===== config.mk =====
export PLATFORM = asap7
export DESIGN_NAME = lift_call_queue
export DESIGN_NICKNAME = d
export VERILOG_FILES = /design/src/rtl/lift_pkg.sv /design/src/rtl/lift_call_fifo.sv /design/src/rtl/lift_call_queue.sv
export SDC_FILE = /design/constraint.sdc
export NUM_CORES = 1
export LEC_CHECK = 0
export ABC_AREA = 1
export BUFFER_PORTS_ARGS = -buffer_cell BUFx4_ASAP7_75t_R
export CAP_MARGIN = 20
export CORE_MARGIN = 2
export CORE_UTILIZATION = 36
export CORNER = WC
export DETAILED_ROUTE_END_ITERATION = 10
export PLACE_DENSITY = 0.52
export SLEW_MARGIN = 10
export SYNTH_ARGS = -nofsm -noshare
export SYNTH_HDL_FRONTEND = slang
export SYNTH_SLANG_ARGS = --single-unit

===== constraint.sdc =====
# times in ps, capacitances in fF
create_clock -name clk -period 1200 [get_ports clk]
set_clock_uncertainty 15 [all_clocks]
set_input_delay 60 -clock clk [delete_from_list [all_inputs] [get_ports clk]]
set_output_delay 60 -clock clk [all_outputs]
set_load 0.5 [all_outputs]

===== src/rtl/lift_pkg.sv =====
// Shared lift definitions: default floor count and level width, level type,
// and the door/motion state encodings used by the lift controller.
package lift_pkg;

   localparam int DEF_LEVELS = 5;
   localparam int DEF_LVL_W  = 3;

   typedef logic [DEF_LVL_W-1:0] lvl_t;

   localparam logic [2:0] ST_IDLE = 3'b000;
   localparam logic [2:0] ST_UP   = 3'b100;
   localparam logic [2:0] ST_DOWN = 3'b010;
   localparam logic [2:0] ST_OPEN = 3'b001;

endpackage


===== src/rtl/lift_call_fifo.sv =====
// Circular call buffer; a push into a full buffer is accepted only when a pop
// frees the slot at the same edge.
module lift_call_fifo #(
   parameter int  W     = 3,
   parameter int  DEPTH = 4,
   localparam int AW    = $clog2(DEPTH)
) (
   input  logic         clk,
   input  logic         reset,
   input  logic         push,
   input  logic [W-1:0] push_data,
   input  logic         pop,
   output logic [W-1:0] head,
   output logic [AW:0]  count,
   output logic         full,
   output logic         empty
);

   logic [W-1:0]  mem [DEPTH];
   logic [AW-1:0] wr_ptr;
   logic [AW-1:0] rd_ptr;
   logic          do_pop;
   logic          do_push;

   assign do_pop  = pop & ~empty;
   assign do_push = push & (~full | do_pop);

   always_ff @(posedge clk or negedge reset) begin
      if (!reset) begin
         wr_ptr <= '0;
         rd_ptr <= '0;
         count  <= '0;
         for (int i = 0; i < DEPTH; i++) begin
            mem[i] <= '0;
         end
      end else begin
         if (do_push) begin
            mem[wr_ptr] <= push_data;
            wr_ptr      <= wr_ptr + 1'b1;
         end
         if (do_pop) begin
            rd_ptr <= rd_ptr + 1'b1;
         end
         if (do_push && !do_pop) begin
            count <= count + 1'b1;
         end else if (!do_push && do_pop) begin
            count <= count - 1'b1;
         end
      end
   end

   assign full  = (count == (AW+1)'(DEPTH));
   assign empty = (count == '0);
   assign head  = mem[rd_ptr];

endmodule


===== src/rtl/lift_call_queue.sv =====
// Floor-call front end: synchronises buttons, suppresses duplicate calls until
// served, and queues one level per call in arrival order.
module lift_call_queue
   import lift_pkg::*;
#(
   parameter int LEVELS = DEF_LEVELS,
   parameter int LVL_W  = DEF_LVL_W,
   parameter int DEPTH  = 4
) (
   input  logic              clk,
   input  logic              reset,
   input  logic [LEVELS-1:0] call_btn,
   output logic              req_valid,
   output logic [LVL_W-1:0]  req_lvl,
   input  logic              req_ready,
   input  logic              served_valid,
   input  logic [LVL_W-1:0]  served_lvl,
   output logic [LEVELS-1:0] pend_map,
   output logic              full
);

   localparam int AW = $clog2(DEPTH);

   logic [LEVELS-1:0] s1, s2, s3;
   logic [LEVELS-1:0] rise;
   logic [LEVELS-1:0] cap;
   logic [LEVELS-1:0] pend;
   logic [LEVELS-1:0] serve_mask;
   logic [LEVELS-1:0] pend_kept;
   logic [LEVELS-1:0] new_cap;
   logic [LEVELS-1:0] push_mask;
   logic [LVL_W-1:0]  push_lvl;
   logic              push_ok;
   logic              pop;
   logic [LVL_W-1:0]  fifo_head;
   logic [AW:0]       count;
   logic              fifo_empty;

   always_ff @(posedge clk or negedge reset) begin
      if (!reset) begin
         s1 <= '0;
         s2 <= '0;
         s3 <= '0;
      end else begin
         s1 <= call_btn;
         s2 <= s1;
         s3 <= s2;
      end
   end

   assign rise = s2 & ~s3;

   // Out-of-range served levels match no bit and are ignored.
   always_comb begin
      serve_mask = '0;
      for (int i = 0; i < LEVELS; i++) begin
         if (served_valid && (served_lvl == LVL_W'(i))) begin
            serve_mask[i] = 1'b1;
         end
      end
   end

   always_comb begin
      push_mask = '0;
      push_lvl  = '0;
      for (int i = LEVELS - 1; i >= 0; i--) begin
         if (cap[i]) begin
            push_mask    = '0;
            push_mask[i] = 1'b1;
            push_lvl     = LVL_W'(i);
         end
      end
   end

   // Serve clears first, so an edge in the same cycle re-arms the floor.
   assign pend_kept = pend & ~serve_mask;
   assign new_cap   = rise & ~pend_kept;

   // req_valid/req_ready: the head transfers at a rising edge where both are
   // high; req_valid never depends on req_ready and req_lvl holds until taken.
   assign pop     = req_valid & req_ready;
   assign push_ok = (|cap) & (~full | pop);

   always_ff @(posedge clk or negedge reset) begin
      if (!reset) begin
         cap  <= '0;
         pend <= '0;
      end else begin
         cap  <= (cap & ~({LEVELS{push_ok}} & push_mask)) | new_cap;
         pend <= pend_kept | new_cap;
      end
   end

   lift_call_fifo #(
      .W     (LVL_W),
      .DEPTH (DEPTH)
   ) u_fifo (
      .clk       (clk),
      .reset     (reset),
      .push      (push_ok),
      .push_data (push_lvl),
      .pop       (pop),
      .head      (fifo_head),
      .count     (count),
      .full      (full),
      .empty     (fifo_empty)
   );

   assign req_valid = (count != '0);
   assign req_lvl   = fifo_empty ? '0 : fifo_head;
   assign pend_map  = pend;

endmodule


# [Yosys cells after proc, flatten, opt, wreduce, memory -nomap -nowiden]
# Cells that the tools add are included.
[word_totals] reg_bits=44 inputBits=12
[op_classes] n_addsub=4 magnitude_cmp=3 n_eq_ne=5 mux=24 bitwise_logic=21 n_reduce_logical=15
[ops] op="$mux W3" n=11
[ops] op="$and A5 B5 Y5" n=5
[ops] op="$mux W5" n=5
[ops] op="$not A5 Y5" n=4
[ops] op="$bwmux W12" n=1
[ops] op="$or A5 B5 Y5" n=2
[ops] op="$logic_and A1 B1 Y1" n=8
[ops] op="$bmux W3 S2" n=1
[ops] op="$demux W3 S2" n=1
[ops] op="$eq A3 B2 Y1 const B" n=2
[ops] op="$eq A3 B3 Y1 const B" n=2
[ops] op="$ge A3 B3 Y1 const B" n=2
[ops] op="$logic_not A3 Y1" n=2
[ops] op="$not A2 Y3" n=2
[ops] op="$mux W1" n=5
[ops] op="$reduce_or A5 Y1" n=1
[ops] op="$add A2 B1 Y2 const B" n=2
[ops] op="$and A1 B1 Y1" n=4
[ops] op="$add A3 B1 Y3 const B" n=1
[ops] op="$eq A3 B1 Y1 const B" n=1
[ops] op="$lt A3 B1 Y1 const B" n=1
[ops] op="$reduce_bool A3 Y1" n=1
[ops] op="$sub A3 B1 Y3 const B" n=1
[ops] op="$logic_not A1 Y1" n=2
[ops] op="other kinds (3)" n=5

# [Logic depth before layout (Yosys ltp)]
# Gate-level depths: netlist of run 1.
[logic_depth] ltp_word=9 mapped_depth=7 depth_no_buf=7

# [Modules after synthesis]
# Synthesis of run 1 repeated with hierarchy kept, for this count alone.
[unflattened] hier_cells=221 area_unflattened_um2=32.178
[modules_own_cells] mod="lift_call_fifo" n_inst=1 cells_each=118 area_each_um2=16.373
[modules_own_cells] mod="lift_call_queue" n_inst=1 cells_each=103 area_each_um2=15.805

# [Least setup slack after synthesis of run 1]
# Ideal clock, no wire load.
[synth_timing] path_kind="register -> register" from="register cap[2]" to="register u_fifo.mem[0] (netlist name)" arrival_time_ps=357.8 required_time_ps=1149.0 slack_ps=791.2 stages_incl_launch_ff=8 path_buffers=0 synth_period_minus_slack_ps=408.8 cell_sequence="DFFASRHQNx1 NAND2x2 NOR2x1 NAND2x1 NAND2x2 NOR2x2 AO21x1 NAND2x2"
[synth_between] elab_chain_cells=4 word_cells_on_any_way=7 cone_classes="mux (4); bitwise (2); reduce/logical (1)"
[synth_rtl] item="from (decl)" line_no="lift_call_queue.sv:26" rtl="logic [LEVELS-1:0] cap;"
[synth_rtl] item="from (signal assigned)" line_no="lift_call_queue.sv:89" rtl="cap <= (cap & ~({LEVELS{push_ok}} & push_mask)) | new_cap;"
[synth_rtl] item="$mux W3 (3 in series)" line_no="lift_call_queue.sv:67" rtl="if (cap[i]) begin"
[synth_rtl] item="$bwmux W12" line_no="lift_call_fifo.sv:38" rtl="mem[wr_ptr] <= push_data;"
[synth_rtl] item="to (signal, indexed assignment)" line_no="lift_call_fifo.sv:38"
[synth_rtl] item="to (decl)" line_no="lift_call_fifo.sv:19" rtl="logic [W-1:0] mem [DEPTH];"
# Several ways; a longest one is shown, not always the timed one.
# A chain may end at the register's enable or synchronous reset.

# [Worst setup path in the final report of run 1]
[layout_timing] from="register u_fifo.rd_ptr[1]" to="output req_lvl[2]"
[layout_between] elab_chain_cells=5
[layout_rtl] item="from (decl)" line_no="lift_call_fifo.sv:21" rtl="logic [AW-1:0] rd_ptr;"
[layout_rtl] item="from (signal assigned)" line_no="lift_call_fifo.sv:42" rtl="rd_ptr <= rd_ptr + 1'b1;"
[layout_rtl] item="$not A2 Y3 (not written as such)" line_no="lift_call_fifo.sv:54" rtl="assign head = mem[rd_ptr];"
[layout_rtl] item="$bmux W3 S2" line_no="lift_call_fifo.sv:54"
[layout_rtl] item="$mux W3 (not written as such) (2 in series)" line_no="lift_call_fifo.sv:54"
[layout_rtl] item="$mux W3" line_no="lift_call_queue.sv:110" rtl="assign req_lvl = fifo_empty ? '0 : fifo_head;"
[layout_rtl] item="to (decl)" line_no="lift_call_queue.sv:14" rtl="output logic [LVL_W-1:0] req_lvl,"
# No other way between the ends. The select of a mux whose other input is x is not followed.

==> results of run 1 <==
-- report_power, final --
group          total (mW)  switching, mW  internal, mW
logic              0.0731         0.0397        0.0332
clock network      0.0170         0.0106       0.00646
registers          0.0517        0.00967        0.0419
total               0.142         0.0599        0.0816
-- routing by layer --
layer | up-vias | share of wire [%]
M1 | 734 | -
M2 | 1016 | 42
M3 | 33 | 50
M4 | 13 | 6.0
M5 | 0 | 2.3
M6 | 0 | 0
M7 | - | 0
-- worst max-delay path: cells and delay by family (launching register included) --
| family | cells | cell delay [ps] |
|---|---|---|
| flip-flops | 1 | 137 |
| buffers and inverters | 2 | 92 |
| AO/OA/AOI/OAI | 3 | 98 |
-- state kept, by name, indices dropped and copies added (netlist names) --
register and count:
s2 5, cap 5, u_fifo.wr_ptr 2, s3 5, pend_map 5, s1 5, u_fifo.count 3, u_fifo.mem 12
u_fifo.rd_ptr 2
-- per-stage QoR --
step	std cells	area, um2	setup slack, ps	hold WS [ps]
CTS	344	38.1	711	7.93
detailed placement	326	36.6	767	53.3
global route	344	38.1	690	4.82
global placement	326	36.6	777	52.4
floorplan	241	32.7	791	16.8
finish	344	38.1	717	5.44
-- kinds of logic (layout without fill, tap and decap cells) --
| family | Yosys count | count (layout) |
|---|---|---|
| flip-flops | 44 | 44 |
| AND/OR/NAND/NOR | 63 | 63 |
| buffers and inverters | 36 | 73 |
| AO/OA/AOI/OAI | 48 | 48 |
| XOR/XNOR | 6 | 6 |
| other | 1 | 44 |
-- cells in the final DEF (no fill, tap or decap) --
cell type	instances
BUFx2_ASAP7_75t_R	16
NAND3x1_ASAP7_75t_R	6
OR3x1_ASAP7_75t_R	3
NAND2x1_ASAP7_75t_R	17
XNOR2x2_ASAP7_75t_R	1
NAND2x2_ASAP7_75t_R	8
OA21x2_ASAP7_75t_R	2
BUFx10_ASAP7_75t_R	1
OAI22x1_ASAP7_75t_R	1
INVx4_ASAP7_75t_R	1
NOR2x1_ASAP7_75t_R	14
TIEHIx1_ASAP7_75t_R	44
OAI21x1_ASAP7_75t_R	4
AOI21x1_ASAP7_75t_R	6
INVx1_ASAP7_75t_R	34
AND3x1_ASAP7_75t_R	2
NOR3x1_ASAP7_75t_R	3
DFFASRHQNx1_ASAP7_75t_R	44
AO21x1_ASAP7_75t_R	35
AND2x2_ASAP7_75t_R	5
NOR2x2_ASAP7_75t_R	5
XOR2x2_ASAP7_75t_R	5
BUFx4_ASAP7_75t_R	21
-- cell type report --
cell class,count,area [um2]
multi-input cells,117,12.5
clock inverters,1,0.0875
fillers,448,43.7
inverters,34,1.49
tie cells,44,1.92
flip-flops and latches,44,16.7
repair buffers,32,2.95
well taps,66,1.92
clock buffers,6,0.569
-- Yosys cell counts, types with 3 or more instances --
cell type	number
AOI21x1_ASAP7_75t_R	6
OAI21x1_ASAP7_75t_R	4
NOR2x1_ASAP7_75t_R	14
NOR2x2_ASAP7_75t_R	5
NAND2x1_ASAP7_75t_R	17
AND2x2_ASAP7_75t_R	5
OR3x1_ASAP7_75t_R	3
NAND2x2_ASAP7_75t_R	8
INVx1_ASAP7_75t_R	34
NAND3x1_ASAP7_75t_R	6
NOR3x1_ASAP7_75t_R	3
DFFASRHQNx1_ASAP7_75t_R	44
XOR2x2_ASAP7_75t_R	5
AO21x1_ASAP7_75t_R	35
-- worst paths after layout --
path | from | to | slack, ps | cells after the start
min in group clk | call_btn[1] | s1[1]$_DFF_PN0_ | 17 | 3
max in group asynchronous | reset | s2[4]$_DFF_PN0_ | 1108 | 2
worst min-delay path | reset | u_fifo.count[0]$_DFFE_PN0P_ | 5 | 2
worst max-delay path | u_fifo.rd_ptr[1]$_DFFE_PN0P_ | req_lvl[2] | 717 | 5
worst max register to register | cap[2]$_DFF_PN0_ | u_fifo.mem[1]$_DFFE_PN0P_ | 762 | 7
worst min register to register | s1[0]$_DFF_PN0_ | s2[0]$_DFF_PN0_ | 45 | 1
==> impl_metrics.xml, run 1 <==
<?xml version="1.0" encoding="UTF-8"?>
<metrics>
  <group name="critical_path">
    <metric name="critPathLaunchType" unit="">flop</metric>
    <metric name="max_stage_delay" unit="ps">137</metric>
    <metric name="required" unit="ps">1125</metric>
    <metric name="path_class" unit="">reg2out</metric>
    <metric name="crit_top_cell" unit="">AO21x1_ASAP7_75t_R</metric>
    <metric name="worstSetupEndpointType" unit="">primary output</metric>
    <metric name="worst-path-max-fanout" unit="">8</metric>
    <metric name="critPathArrivalTime" unit="ps">408</metric>
    <metric name="slowest_stage" unit="">DFFASRHQNx1_ASAP7_75t_R</metric>
    <metric name="critical_path.cell_chain" unit="">INVx1 -&gt; AO21x1 -&gt; AO21x1 -&gt; AOI21x1 -&gt; BUFx4</metric>
  </group>
  <group name="sta">
    <metric name="fmaxAchievable" unit="GHz">2.07</metric>
    <metric name="tightestPinTransition" unit="ps">208</metric>
    <metric name="grt_setup_unrepaired" unit="">no</metric>
    <metric name="setup_tns" unit="ps">0</metric>
    <metric name="slew-limit-headroom" unit="%">35.1</metric>
    <metric name="layout_min_cycle_time" unit="ps">483</metric>
    <metric name="fin_crit_sh" unit="%">40.3</metric>
    <metric name="timing.final.setup_violations" unit="">0</metric>
    <metric name="hold_violations" unit="">0</metric>
    <metric name="final-max-slew-violation-count" unit="">0</metric>
  </group>
  <group name="global_route">
    <metric name="busiest_layer" unit="">M2</metric>
    <metric name="grt_use_m4" unit="%">1.89</metric>
    <metric name="grt_start_max_net_pins" unit="">45</metric>
    <metric name="m2_usage" unit="%">7.73</metric>
    <metric name="routing_usage_on_m3" unit="%">6.88</metric>
    <metric name="first_global_vias" unit="">1709</metric>
    <metric name="grt_overflow_total" unit="">0</metric>
    <metric name="global_route.usage.total" unit="%">3.58</metric>
    <metric name="grt_first_pass_wirelength" unit="um">832</metric>
  </group>
  <group name="flow_run">
    <metric name="max-cap-violations" unit="">0</metric>
  </group>
  <group name="detailed_routing">
    <metric name="detailroute.via_count" unit="">1796</metric>
    <metric name="m4_length" unit="um">29</metric>
    <metric name="wirelength_m2" unit="um">201</metric>
    <metric name="wirelength" unit="um">484</metric>
    <metric name="number_of_drc_markers_in_iteration_0" unit="">86</metric>
    <metric name="via_per_inst" unit="">5.22</metric>
    <metric name="dr_wl_m3" unit="um">240</metric>
    <metric name="wl_per_cell" unit="um">1.41</metric>
    <metric name="dr.pass1.iters" unit="">2</metric>
    <metric name="drc_errors" unit="">0</metric>
    <metric name="drtAntennaViolNets" unit="">0</metric>
  </group>
  <group name="worst_hold_path">
    <metric name="min_path_type" unit="">in2async</metric>
  </group>
  <group name="placed_design">
    <metric name="port_buffer_cells" unit="">21</metric>
    <metric name="place.gp.congestion" unit="">0.536</metric>
    <metric name="detailed_place_hpwl" unit="um">375</metric>
  </group>
  <group name="pwr">
    <metric name="leakage" unit="nW">319</metric>
    <metric name="power.density" unit="nW/um2">3730</metric>
    <metric name="vdd_ir_drop_max" unit="V">0.00104</metric>
    <metric name="total_power" unit="mW">0.142</metric>
  </group>
  <group name="yosys">
    <metric name="synthTopCellsByArea" unit="">DFFASRHQNx1_ASAP7_75t_R (54%), AO21x1_ASAP7_75t_R (9.9%), INVx1_ASAP7_75t_R (4.8%)</metric>
    <metric name="yosys.area_share.simple" unit="%">22.5</metric>
    <metric name="post_synth.cell_area_avg" unit="um2">0.156</metric>
    <metric name="top_reg_cell_synth" unit="">DFFASRHQNx1_ASAP7_75t_R</metric>
    <metric name="synth_compound_gate_area_share" unit="%">14.8</metric>
    <metric name="mapped_cells" unit="">198</metric>
    <metric name="synth_seq_area_share" unit="%">54.1</metric>
    <metric name="synth_largest_area_cell" unit="">DFFASRHQNx1_ASAP7_75t_R</metric>
    <metric name="ys_warn_count" unit="">1</metric>
    <metric name="yosys.area_share.adder" unit="%">0</metric>
    <metric name="netlist-cell-type-count" unit="">21</metric>
    <metric name="yosys.area_share.xor_xnor" unit="%">3.12</metric>
    <metric name="combined_area_of_all_synthesized_cells" unit="um2">30.8</metric>
    <metric name="synth-async-reset-ratio" unit="%">100</metric>
    <metric name="synth_top_cell_area_share" unit="%">54.1</metric>
    <metric name="post_synthesis_sequential_element_count" unit="">44</metric>
    <metric name="main_combinational_cell_family_by_area_after_synthesis" unit="">simple AND/OR/NAND/NOR gates</metric>
  </group>
  <group name="run_status">
    <metric name="status" unit="">finished clean</metric>
  </group>
  <group name="floorplanning">
    <metric name="design.die.area" unit="um2">176</metric>
    <metric name="initial_utilization" unit="%">37.7</metric>
    <metric name="placeableCoreArea" unit="um2">81.8</metric>
    <metric name="die-height" unit="um">13.3</metric>
    <metric name="placement_rows" unit="">33</metric>
    <metric name="ios" unit="">22</metric>
    <metric name="x_dimension_of_the_die" unit="um">13.3</metric>
  </group>
  <group name="clock_tree">
    <metric name="numCtsBuffers" unit="">5</metric>
    <metric name="cts_max_level" unit="">2</metric>
    <metric name="postCtsSetupRepairBufs" unit="">0</metric>
    <metric name="path_clk_slew" unit="ps">58</metric>
    <metric name="hold_buffers" unit="">11</metric>
    <metric name="tritoncts" unit="">built</metric>
    <metric name="clock_sink_count" unit="">44</metric>
    <metric name="clock_path_buffers" unit="">2</metric>
    <metric name="post_cts_resize_count" unit="">0</metric>
    <metric name="cts-root-buf" unit="">BUFx2_ASAP7_75t_R</metric>
    <metric name="worstSkewPairLatency" unit="ps">81</metric>
  </group>
  <group name="cells_and_area">
    <metric name="antennaDiodeCount" unit="">0</metric>
    <metric name="final_net_count" unit="">290</metric>
    <metric name="flow.area_growth_from_synthesis" unit="%">23.5</metric>
    <metric name="final_core_density" unit="%">46.6</metric>
    <metric name="drive_above_1_share" unit="%">23.4</metric>
  </group>
</metrics>
(Power assumes the default switching activity.)
==> run 2, diff against run 1 <==
--- a/config.mk
+++ b/config.mk
@@ -12,7 +12,7 @@
 export CORE_UTILIZATION = 36
 export CORNER = WC
 export DETAILED_ROUTE_END_ITERATION = 10
-export PLACE_DENSITY = 0.52
+export PLACE_DENSITY = 0.54
 export SLEW_MARGIN = 10
 export SYNTH_ARGS = -nofsm -noshare
 export SYNTH_HDL_FRONTEND = slang
==> constraint.sdc (replaced) <==
# times in ps, capacitances in fF
create_clock -name clk -period 435 [get_ports clk]
set_clock_uncertainty 15 [all_clocks]
set_input_delay 21.75 -clock clk [delete_from_list [all_inputs] [get_ports clk]]
set_output_delay 21.75 -clock clk [all_outputs]
set_load 0.5 [all_outputs]
==> impl_metrics.xml, run 2 (synthesized netlist as in run 1, its figures left out) <==
<?xml version="1.0" encoding="UTF-8"?>
<metrics>
  <group name="flow_run">
    <metric name="max-cap-violations" unit="">0</metric>
  </group>
  <group name="critical_path">
    <metric name="required" unit="ps">474</metric>
    <metric name="r2r_start" unit="">cap[3]$_DFF_PN0_</metric>
    <metric name="worstSetupEndpointType" unit="">flop</metric>
    <metric name="crit_cells" unit="">7</metric>
    <metric name="slowest_stage" unit="">DFFASRHQNx1_ASAP7_75t_R</metric>
    <metric name="max_stage_delay" unit="ps">122</metric>
    <metric name="critical_path.cell_chain" unit="">NAND2x2 -&gt; NOR2x1 -&gt; NAND2x1 -&gt; NAND2x2 -&gt; NOR2x2 -&gt; AO21x1 -&gt; NAND2x2</metric>
    <metric name="critPathLaunchType" unit="">flop</metric>
    <metric name="worst-path-max-fanout" unit="">7</metric>
    <metric name="worst-r2r-cell-count" unit="">7</metric>
    <metric name="critPathLaunch" unit="">cap[3]$_DFF_PN0_</metric>
    <metric name="crit_top_cell" unit="">NAND2x2_ASAP7_75t_R</metric>
    <metric name="crit_end" unit="">u_fifo.mem[0]$_DFFE_PN0P_</metric>
    <metric name="critPathArrivalTime" unit="ps">457</metric>
    <metric name="worst-path-buf-inv" unit="">0</metric>
    <metric name="rr_endpoint" unit="">u_fifo.mem[0]$_DFFE_PN0P_</metric>
    <metric name="setup.reg_to_reg.worst_slack" unit="ps">17</metric>
    <metric name="crit_family" unit="">simple AND/OR/NAND/NOR gates</metric>
    <metric name="path_class" unit="">reg2reg</metric>
  </group>
  <group name="floorplanning">
    <metric name="ios" unit="">22</metric>
    <metric name="x_dimension_of_the_die" unit="um">13.3</metric>
    <metric name="placeableCoreArea" unit="um2">81.8</metric>
    <metric name="die-height" unit="um">13.3</metric>
    <metric name="placement_rows" unit="">33</metric>
    <metric name="design.die.area" unit="um2">176</metric>
    <metric name="initial_utilization" unit="%">37.7</metric>
  </group>
  <group name="sta">
    <metric name="tightestPinTransition" unit="ps">115</metric>
    <metric name="hold_violations" unit="">0</metric>
    <metric name="fin_crit_sh" unit="%">96.1</metric>
    <metric name="fmaxAchievable" unit="GHz">2.39</metric>
    <metric name="postLayoutSetupSlackWorst" unit="ps">17.1</metric>
    <metric name="grt_setup_unrepaired" unit="">yes</metric>
    <metric name="hold-worst-slack" unit="ps">5.84</metric>
    <metric name="slew-limit-headroom" unit="%">64.0</metric>
    <metric name="layout_min_cycle_time" unit="ps">418</metric>
    <metric name="timing.final.setup_violations" unit="">0</metric>
    <metric name="final-max-slew-violation-count" unit="">0</metric>
  </group>
  <group name="pwr">
    <metric name="vdd_ir_drop_max" unit="V">0.00267</metric>
    <metric name="switching_power" unit="mW">0.169</metric>
    <metric name="sw_frac_of_total" unit="%">40.9</metric>
    <metric name="total_power" unit="mW">0.413</metric>
    <metric name="power.sequential.fraction" unit="%">32.9</metric>
    <metric name="comb_power_share" unit="%">55.3</metric>
    <metric name="clock_power_share" unit="%">11.8</metric>
    <metric name="power.density" unit="nW/um2">10200</metric>
    <metric name="internal_power" unit="mW">0.244</metric>
    <metric name="leakage" unit="nW">355</metric>
  </group>
  <group name="placed_design">
    <metric name="detailed_place_hpwl" unit="um">369</metric>
    <metric name="port_buffer_cells" unit="">21</metric>
    <metric name="place.gp.congestion" unit="">0.538</metric>
    <metric name="post-place-ws" unit="ps">17.5</metric>
    <metric name="place.detailed.instances" unit="">332</metric>
  </group>
  <group name="detailed_routing">
    <metric name="number_of_drc_markers_in_iteration_0" unit="">44</metric>
    <metric name="drtAntennaViolNets" unit="">0</metric>
    <metric name="detailroute.via_count" unit="">1946</metric>
    <metric name="wirelength" unit="um">497</metric>
    <metric name="drc_errors" unit="">0</metric>
    <metric name="dr.pass1.iters" unit="">2</metric>
    <metric name="wl_per_cell" unit="um">1.33</metric>
    <metric name="via_per_inst" unit="">5.19</metric>
  </group>
  <group name="clock_tree">
    <metric name="clock_path_buffers" unit="">2</metric>
    <metric name="cts-root-buf" unit="">BUFx2_ASAP7_75t_R</metric>
    <metric name="tritoncts" unit="">built</metric>
    <metric name="worstSkewPairLatency" unit="ps">81</metric>
    <metric name="numCtsBuffers" unit="">5</metric>
    <metric name="clock_sink_count" unit="">44</metric>
    <metric name="cts_max_level" unit="">2</metric>
    <metric name="path_clk_slew" unit="ps">62</metric>
  </group>
  <group name="worst_hold_path">
    <metric name="min_path_type" unit="">in2reg</metric>
    <metric name="timing.hold.worst.start" unit="">req_ready</metric>
  </group>
  <group name="run_status">
    <metric name="status" unit="">finished clean</metric>
  </group>
  <group name="cells_and_area">
    <metric name="max_flop_register" unit="">u_fifo.mem</metric>
    <metric name="nFillCells" unit="">452</metric>
    <metric name="storage_cell_area" unit="um2">16.7</metric>
    <metric name="flow.area_growth_from_synthesis" unit="%">31.3</metric>
    <metric name="drive_above_1_share" unit="%">31.4</metric>
    <metric name="antennaDiodeCount" unit="">0</metric>
    <metric name="layout.cells.non_filler" unit="">375</metric>
    <metric name="final_net_count" unit="">320</metric>
    <metric name="flip_flop_count_of_the_largest_register_after_layout" unit="">12</metric>
    <metric name="most-common-layout-cells" unit="">DFFASRHQNx1_ASAP7_75t_R (44), TIEHIx1_ASAP7_75t_R (44), BUFx2_ASAP7_75t_R (44)</metric>
    <metric name="multi_input_area" unit="um2">12.5</metric>
    <metric name="final_core_density" unit="%">49.5</metric>
  </group>
  <group name="global_route">
    <metric name="grt_overflow_total" unit="">0</metric>
    <metric name="grt_start_max_net_pins" unit="">45</metric>
    <metric name="first_global_vias" unit="">1796</metric>
    <metric name="global_route.usage.total" unit="%">3.57</metric>
    <metric name="grt_first_pass_wirelength" unit="um">834</metric>
  </group>
</metrics>
[run 2: cell count changes in the layout (fill, tap and decap cells not counted)]
cell / before / now
BUFx2_ASAP7_75t_R: 16 / 44
BUFx6f_ASAP7_75t_R: 0 / 2
AND3x1_ASAP7_75t_R: 2 / 1
AND3x2_ASAP7_75t_R: 0 / 1
BUFx3_ASAP7_75t_R: 0 / 1
INVx3_ASAP7_75t_R: 0 / 1
INVx4_ASAP7_75t_R: 1 / 0
[run 2: worst min path at each step]
stage / end / slack, ps / depth (start not counted)
floorplan: cap[0]$_DFF_PN0_ / -21 / 0
global placement: s1[1]$_DFF_PN0_ / 25 / 1
detailed placement: s1[1]$_DFF_PN0_ / 25 / 1
CTS: s1[2]$_DFF_PN0_ / 0.4 / 4
global route: cap[2]$_DFF_PN0_ / 2 / 5
finish: u_fifo.count[2]$_DFFE_PN0P_ / 6 / 5
[run 2: power by group through the flow]
stage	combinational [mW]	clock, mW	sequential (mW)
final	0.229	0.0488	0.136
after CTS	0.217	0.0503	0.138
after global placement	0.213	0	0.140
after floorplan	0.172	0	0.140
after detailed placement	0.214	0	0.140
after global routing	0.243	0.0532	0.138
[run 2: area by class of cell]
class	instances	area share, %
Sequential cell	44	41.2
Multi-Input combinational cell	117	30.8
Timing Repair Buffer	62	13.1
Tap cell	66	4.75
Tie cell	44	4.75
Inverter	34	3.67
Clock buffer	7	1.58
Clock inverter	1	0.180
[run 2: metal layers]
| layer | global-route usage, % | vias up | part of all wire, % | wire (um) |
|---|---|---|---|---|
| M2 | 7.77 | 1084 | 40 | 201 |
| M3 | 7.06 | 54 | 50 | 250 |
| M5 | 0.980 | 0 | 2.4 | 12 |
| M4 | 1.63 | 13 | 6.4 | 32 |
| M7 | 0 | - | 0 | 0 |
| M1 | - | 795 | - | - |
| M6 | 0 | 0 | 0 | 0 |
[run 2: through the flow]
stage                     setup TNS, ps  instance area (um2)
after floorplan                       0                 32.7
after global placement                0                 37.1
after detailed placement              0                 37.1
after CTS                             0                 39.5
after global routing              -6.74                 40.5
final                                 0                 40.5
[run 2: tightest hold or removal path: stages]
cell and delay (ps):
BUFx4_ASAP7_75t_R 30, NAND2x1_ASAP7_75t_R 15, NOR2x1_ASAP7_75t_R 17, AOI21x1_ASAP7_75t_R 14, XOR2x2_ASAP7_75t_R 39
[run 2: repair_timing]
action,4_1_cts,5_1_grt
endpoints found under the hold margin,54,6
hold buffers,23,6
setup buffers,0,6
setup endpoints to repair,0,9
==> run 3, diff against run 2 <==
--- a/config.mk
+++ b/config.mk
@@ -8,7 +8,6 @@
 export ABC_AREA = 1
 export BUFFER_PORTS_ARGS = -buffer_cell BUFx4_ASAP7_75t_R
 export CAP_MARGIN = 20
-export CORE_MARGIN = 2
 export CORE_UTILIZATION = 36
 export CORNER = WC
 export DETAILED_ROUTE_END_ITERATION = 10
==> constraint.sdc (replaced) <==
# times in ps, capacitances in fF
create_clock -name clk -period 435 [get_ports clk]
set_clock_uncertainty 15 [all_clocks]
set_input_delay 65.25 -clock clk [delete_from_list [all_inputs] [get_ports clk]]
set_output_delay 65.25 -clock clk [all_outputs]
set_load 0.5 [all_outputs]
==> impl_metrics.xml, run 3 (synthesized netlist as in run 1, its figures left out) <==
<?xml version="1.0" encoding="UTF-8"?>
<metrics>
  <group name="sta">
    <metric name="hold_violations" unit="">0</metric>
    <metric name="slew-limit-headroom" unit="%">50.8</metric>
    <metric name="final-max-slew-violation-count" unit="">0</metric>
    <metric name="hold-worst-slack" unit="ps">10.2</metric>
    <metric name="fin_crit_sh" unit="%">102</metric>
    <metric name="postLayoutSetupSlackWorst" unit="ps">-10.3</metric>
    <metric name="grt_setup_unrepaired" unit="">yes</metric>
    <metric name="fmaxAchievable" unit="GHz">2.25</metric>
    <metric name="layout_min_cycle_time" unit="ps">445</metric>
    <metric name="timing.final.setup_violations" unit="">3</metric>
    <metric name="setup_tns" unit="ps">-23.1</metric>
    <metric name="tightestPinTransition" unit="ps">157</metric>
  </group>
  <group name="clock_tree">
    <metric name="numCtsBuffers" unit="">5</metric>
    <metric name="clock_path_buffers" unit="">2</metric>
    <metric name="path_clk_slew" unit="ps">60</metric>
    <metric name="cts-root-buf" unit="">BUFx2_ASAP7_75t_R</metric>
    <metric name="clock_sink_count" unit="">44</metric>
    <metric name="cts_max_level" unit="">2</metric>
    <metric name="worstSkewPairLatency" unit="ps">81</metric>
    <metric name="tritoncts" unit="">built</metric>
  </group>
  <group name="pwr">
    <metric name="power.density" unit="nW/um2">10700</metric>
    <metric name="sw_frac_of_total" unit="%">41.0</metric>
    <metric name="switching_power" unit="mW">0.174</metric>
    <metric name="internal_power" unit="mW">0.250</metric>
    <metric name="clock_power_share" unit="%">11.2</metric>
    <metric name="comb_power_share" unit="%">57.4</metric>
    <metric name="total_power" unit="mW">0.425</metric>
    <metric name="power.sequential.fraction" unit="%">31.5</metric>
    <metric name="vdd_ir_drop_max" unit="V">0.00286</metric>
    <metric name="leakage" unit="nW">344</metric>
  </group>
  <group name="detailed_routing">
    <metric name="number_of_drc_markers_in_iteration_0" unit="">31</metric>
    <metric name="drtAntennaViolNets" unit="">0</metric>
    <metric name="drc_errors" unit="">0</metric>
    <metric name="dr.pass1.iters" unit="">2</metric>
    <metric name="wl_per_cell" unit="um">1.29</metric>
    <metric name="m4_length" unit="um">29</metric>
    <metric name="wirelength" unit="um">466</metric>
    <metric name="via_per_inst" unit="">5.27</metric>
    <metric name="detailroute.via_count" unit="">1906</metric>
    <metric name="wirelength_m2" unit="um">182</metric>
    <metric name="dr_wl_m3" unit="um">238</metric>
  </group>
  <group name="placed_design">
    <metric name="detailed_place_hpwl" unit="um">349</metric>
    <metric name="place.gp.congestion" unit="">0.519</metric>
    <metric name="port_buffer_cells" unit="">21</metric>
  </group>
  <group name="global_route">
    <metric name="grt_first_pass_wirelength" unit="um">807</metric>
    <metric name="grt_start_max_net_pins" unit="">45</metric>
    <metric name="global_route.usage.total" unit="%">4.99</metric>
    <metric name="first_global_vias" unit="">1845</metric>
    <metric name="grt_overflow_total" unit="">0</metric>
  </group>
  <group name="floorplanning">
    <metric name="placeableCoreArea" unit="um2">81.8</metric>
    <metric name="placement_rows" unit="">33</metric>
    <metric name="die-height" unit="um">11.3</metric>
    <metric name="x_dimension_of_the_die" unit="um">11.3</metric>
    <metric name="ios" unit="">22</metric>
    <metric name="design.die.area" unit="um2">127</metric>
    <metric name="initial_utilization" unit="%">37.7</metric>
  </group>
  <group name="critical_path">
    <metric name="worst-path-max-fanout" unit="">4</metric>
    <metric name="critPathLaunchType" unit="">flop</metric>
    <metric name="critPathArrivalTime" unit="ps">365</metric>
    <metric name="worstSetupEndpointType" unit="">primary output</metric>
    <metric name="path_class" unit="">reg2out</metric>
    <metric name="required" unit="ps">355</metric>
  </group>
  <group name="cells_and_area">
    <metric name="nFillCells" unit="">454</metric>
    <metric name="flow.area_growth_from_synthesis" unit="%">28.8</metric>
    <metric name="max_flop_register" unit="">u_fifo.mem</metric>
    <metric name="most-common-layout-cells" unit="">DFFASRHQNx1_ASAP7_75t_R (44), TIEHIx1_ASAP7_75t_R (44), AO21x1_ASAP7_75t_R (35)</metric>
    <metric name="storage_cell_area" unit="um2">16.7</metric>
    <metric name="final_net_count" unit="">307</metric>
    <metric name="drive_above_1_share" unit="%">29.1</metric>
    <metric name="flip_flop_count_of_the_largest_register_after_layout" unit="">12</metric>
    <metric name="multi_input_area" unit="um2">12.6</metric>
    <metric name="antennaDiodeCount" unit="">0</metric>
  </group>
  <group name="worst_hold_path">
    <metric name="min_path_type" unit="">in2async</metric>
  </group>
  <group name="run_status">
    <metric name="violations" unit="">negative setup slack</metric>
    <metric name="status" unit="">finished with violations</metric>
  </group>
  <group name="flow_run">
    <metric name="max-cap-violations" unit="">0</metric>
  </group>
</metrics>
[run 3: changes by cell type in the layout (fill, tap and decap cells not counted), sizes merged]
cell,delta
BUF,-13
[run 3: critical path, stage by stage, from the launching register on]
cell,delay [ps]
DFFASRHQNx1_ASAP7_75t_R,124
BUFx3_ASAP7_75t_R,43
AO21x1_ASAP7_75t_R,33
AO21x1_ASAP7_75t_R,36
AOI21x1_ASAP7_75t_R,20
BUFx4f_ASAP7_75t_R,27
[run 3: timing repair]
item,CTS,global route
hold buffers,11,0
setup endpoints to repair,4,10
hold endpoints to repair,49,0
pin swaps,2,2
setup buffers,7,4
gates resized for setup,7,2
[run 3: final timing paths]
check	from	end	slack, ps	cells after the start
hold reg to reg	s1[3]$_DFF_PN0_	s2[3]$_DFF_PN0_	48	1
setup / recovery	u_fifo.rd_ptr[1]$_DFFE_PN0P_	req_lvl[1]	-10	5
setup reg to reg	cap[0]$_DFF_PN0_	u_fifo.mem[9]$_DFFE_PN0P_	23	7
min in group clk	call_btn[1]	s1[1]$_DFF_PN0_	22	3
max in group asynchronous	reset	s2[1]$_DFF_PN0_	345	2
hold / removal	reset	u_fifo.count[0]$_DFFE_PN0P_	10	2
[run 3: through the flow]
step	instance area, um2	utilization, %	setup slack, ps	std cells
floorplan	32.7	-	26.2	241
global placement	37.1	45.3	25.9	332
detailed placement	37.1	45.3	17.4	332
CTS	39.2	47.9	-13.6	358
global route	39.7	48.6	-27.9	362
finish	39.7	48.6	-10.3	362
[run 3: power groups by stage]
stage                     registers (mW)  clock network [mW]  logic (mW)
after global routing               0.136              0.0510       0.257
after CTS                          0.134              0.0488       0.230
after floorplan                    0.140                   0       0.172
after detailed placement           0.140                   0       0.213
final                              0.134              0.0474       0.244
after global placement             0.140                   0       0.212
[run 3: area by class of cell]
class | instances | area share [%]
clock buffer | 7 | 1.54
tie | 44 | 4.84
multi-input combinational | 117 | 31.8
tap | 66 | 4.84
sequential | 44 | 42.0
inverter | 34 | 3.78
clock inverter | 1 | 0.220
timing repair buffer | 49 | 11.0
[run 3: layer usage]
layer	up-vias	part of all wire, %	track usage (%)
M5	0	3.0	1.88
M3	43	51	10.4
M6	0	0	0
M4	16	6.2	1.90
M7	-	0	0
M2	1078	39	10.2
M1	769	-	-
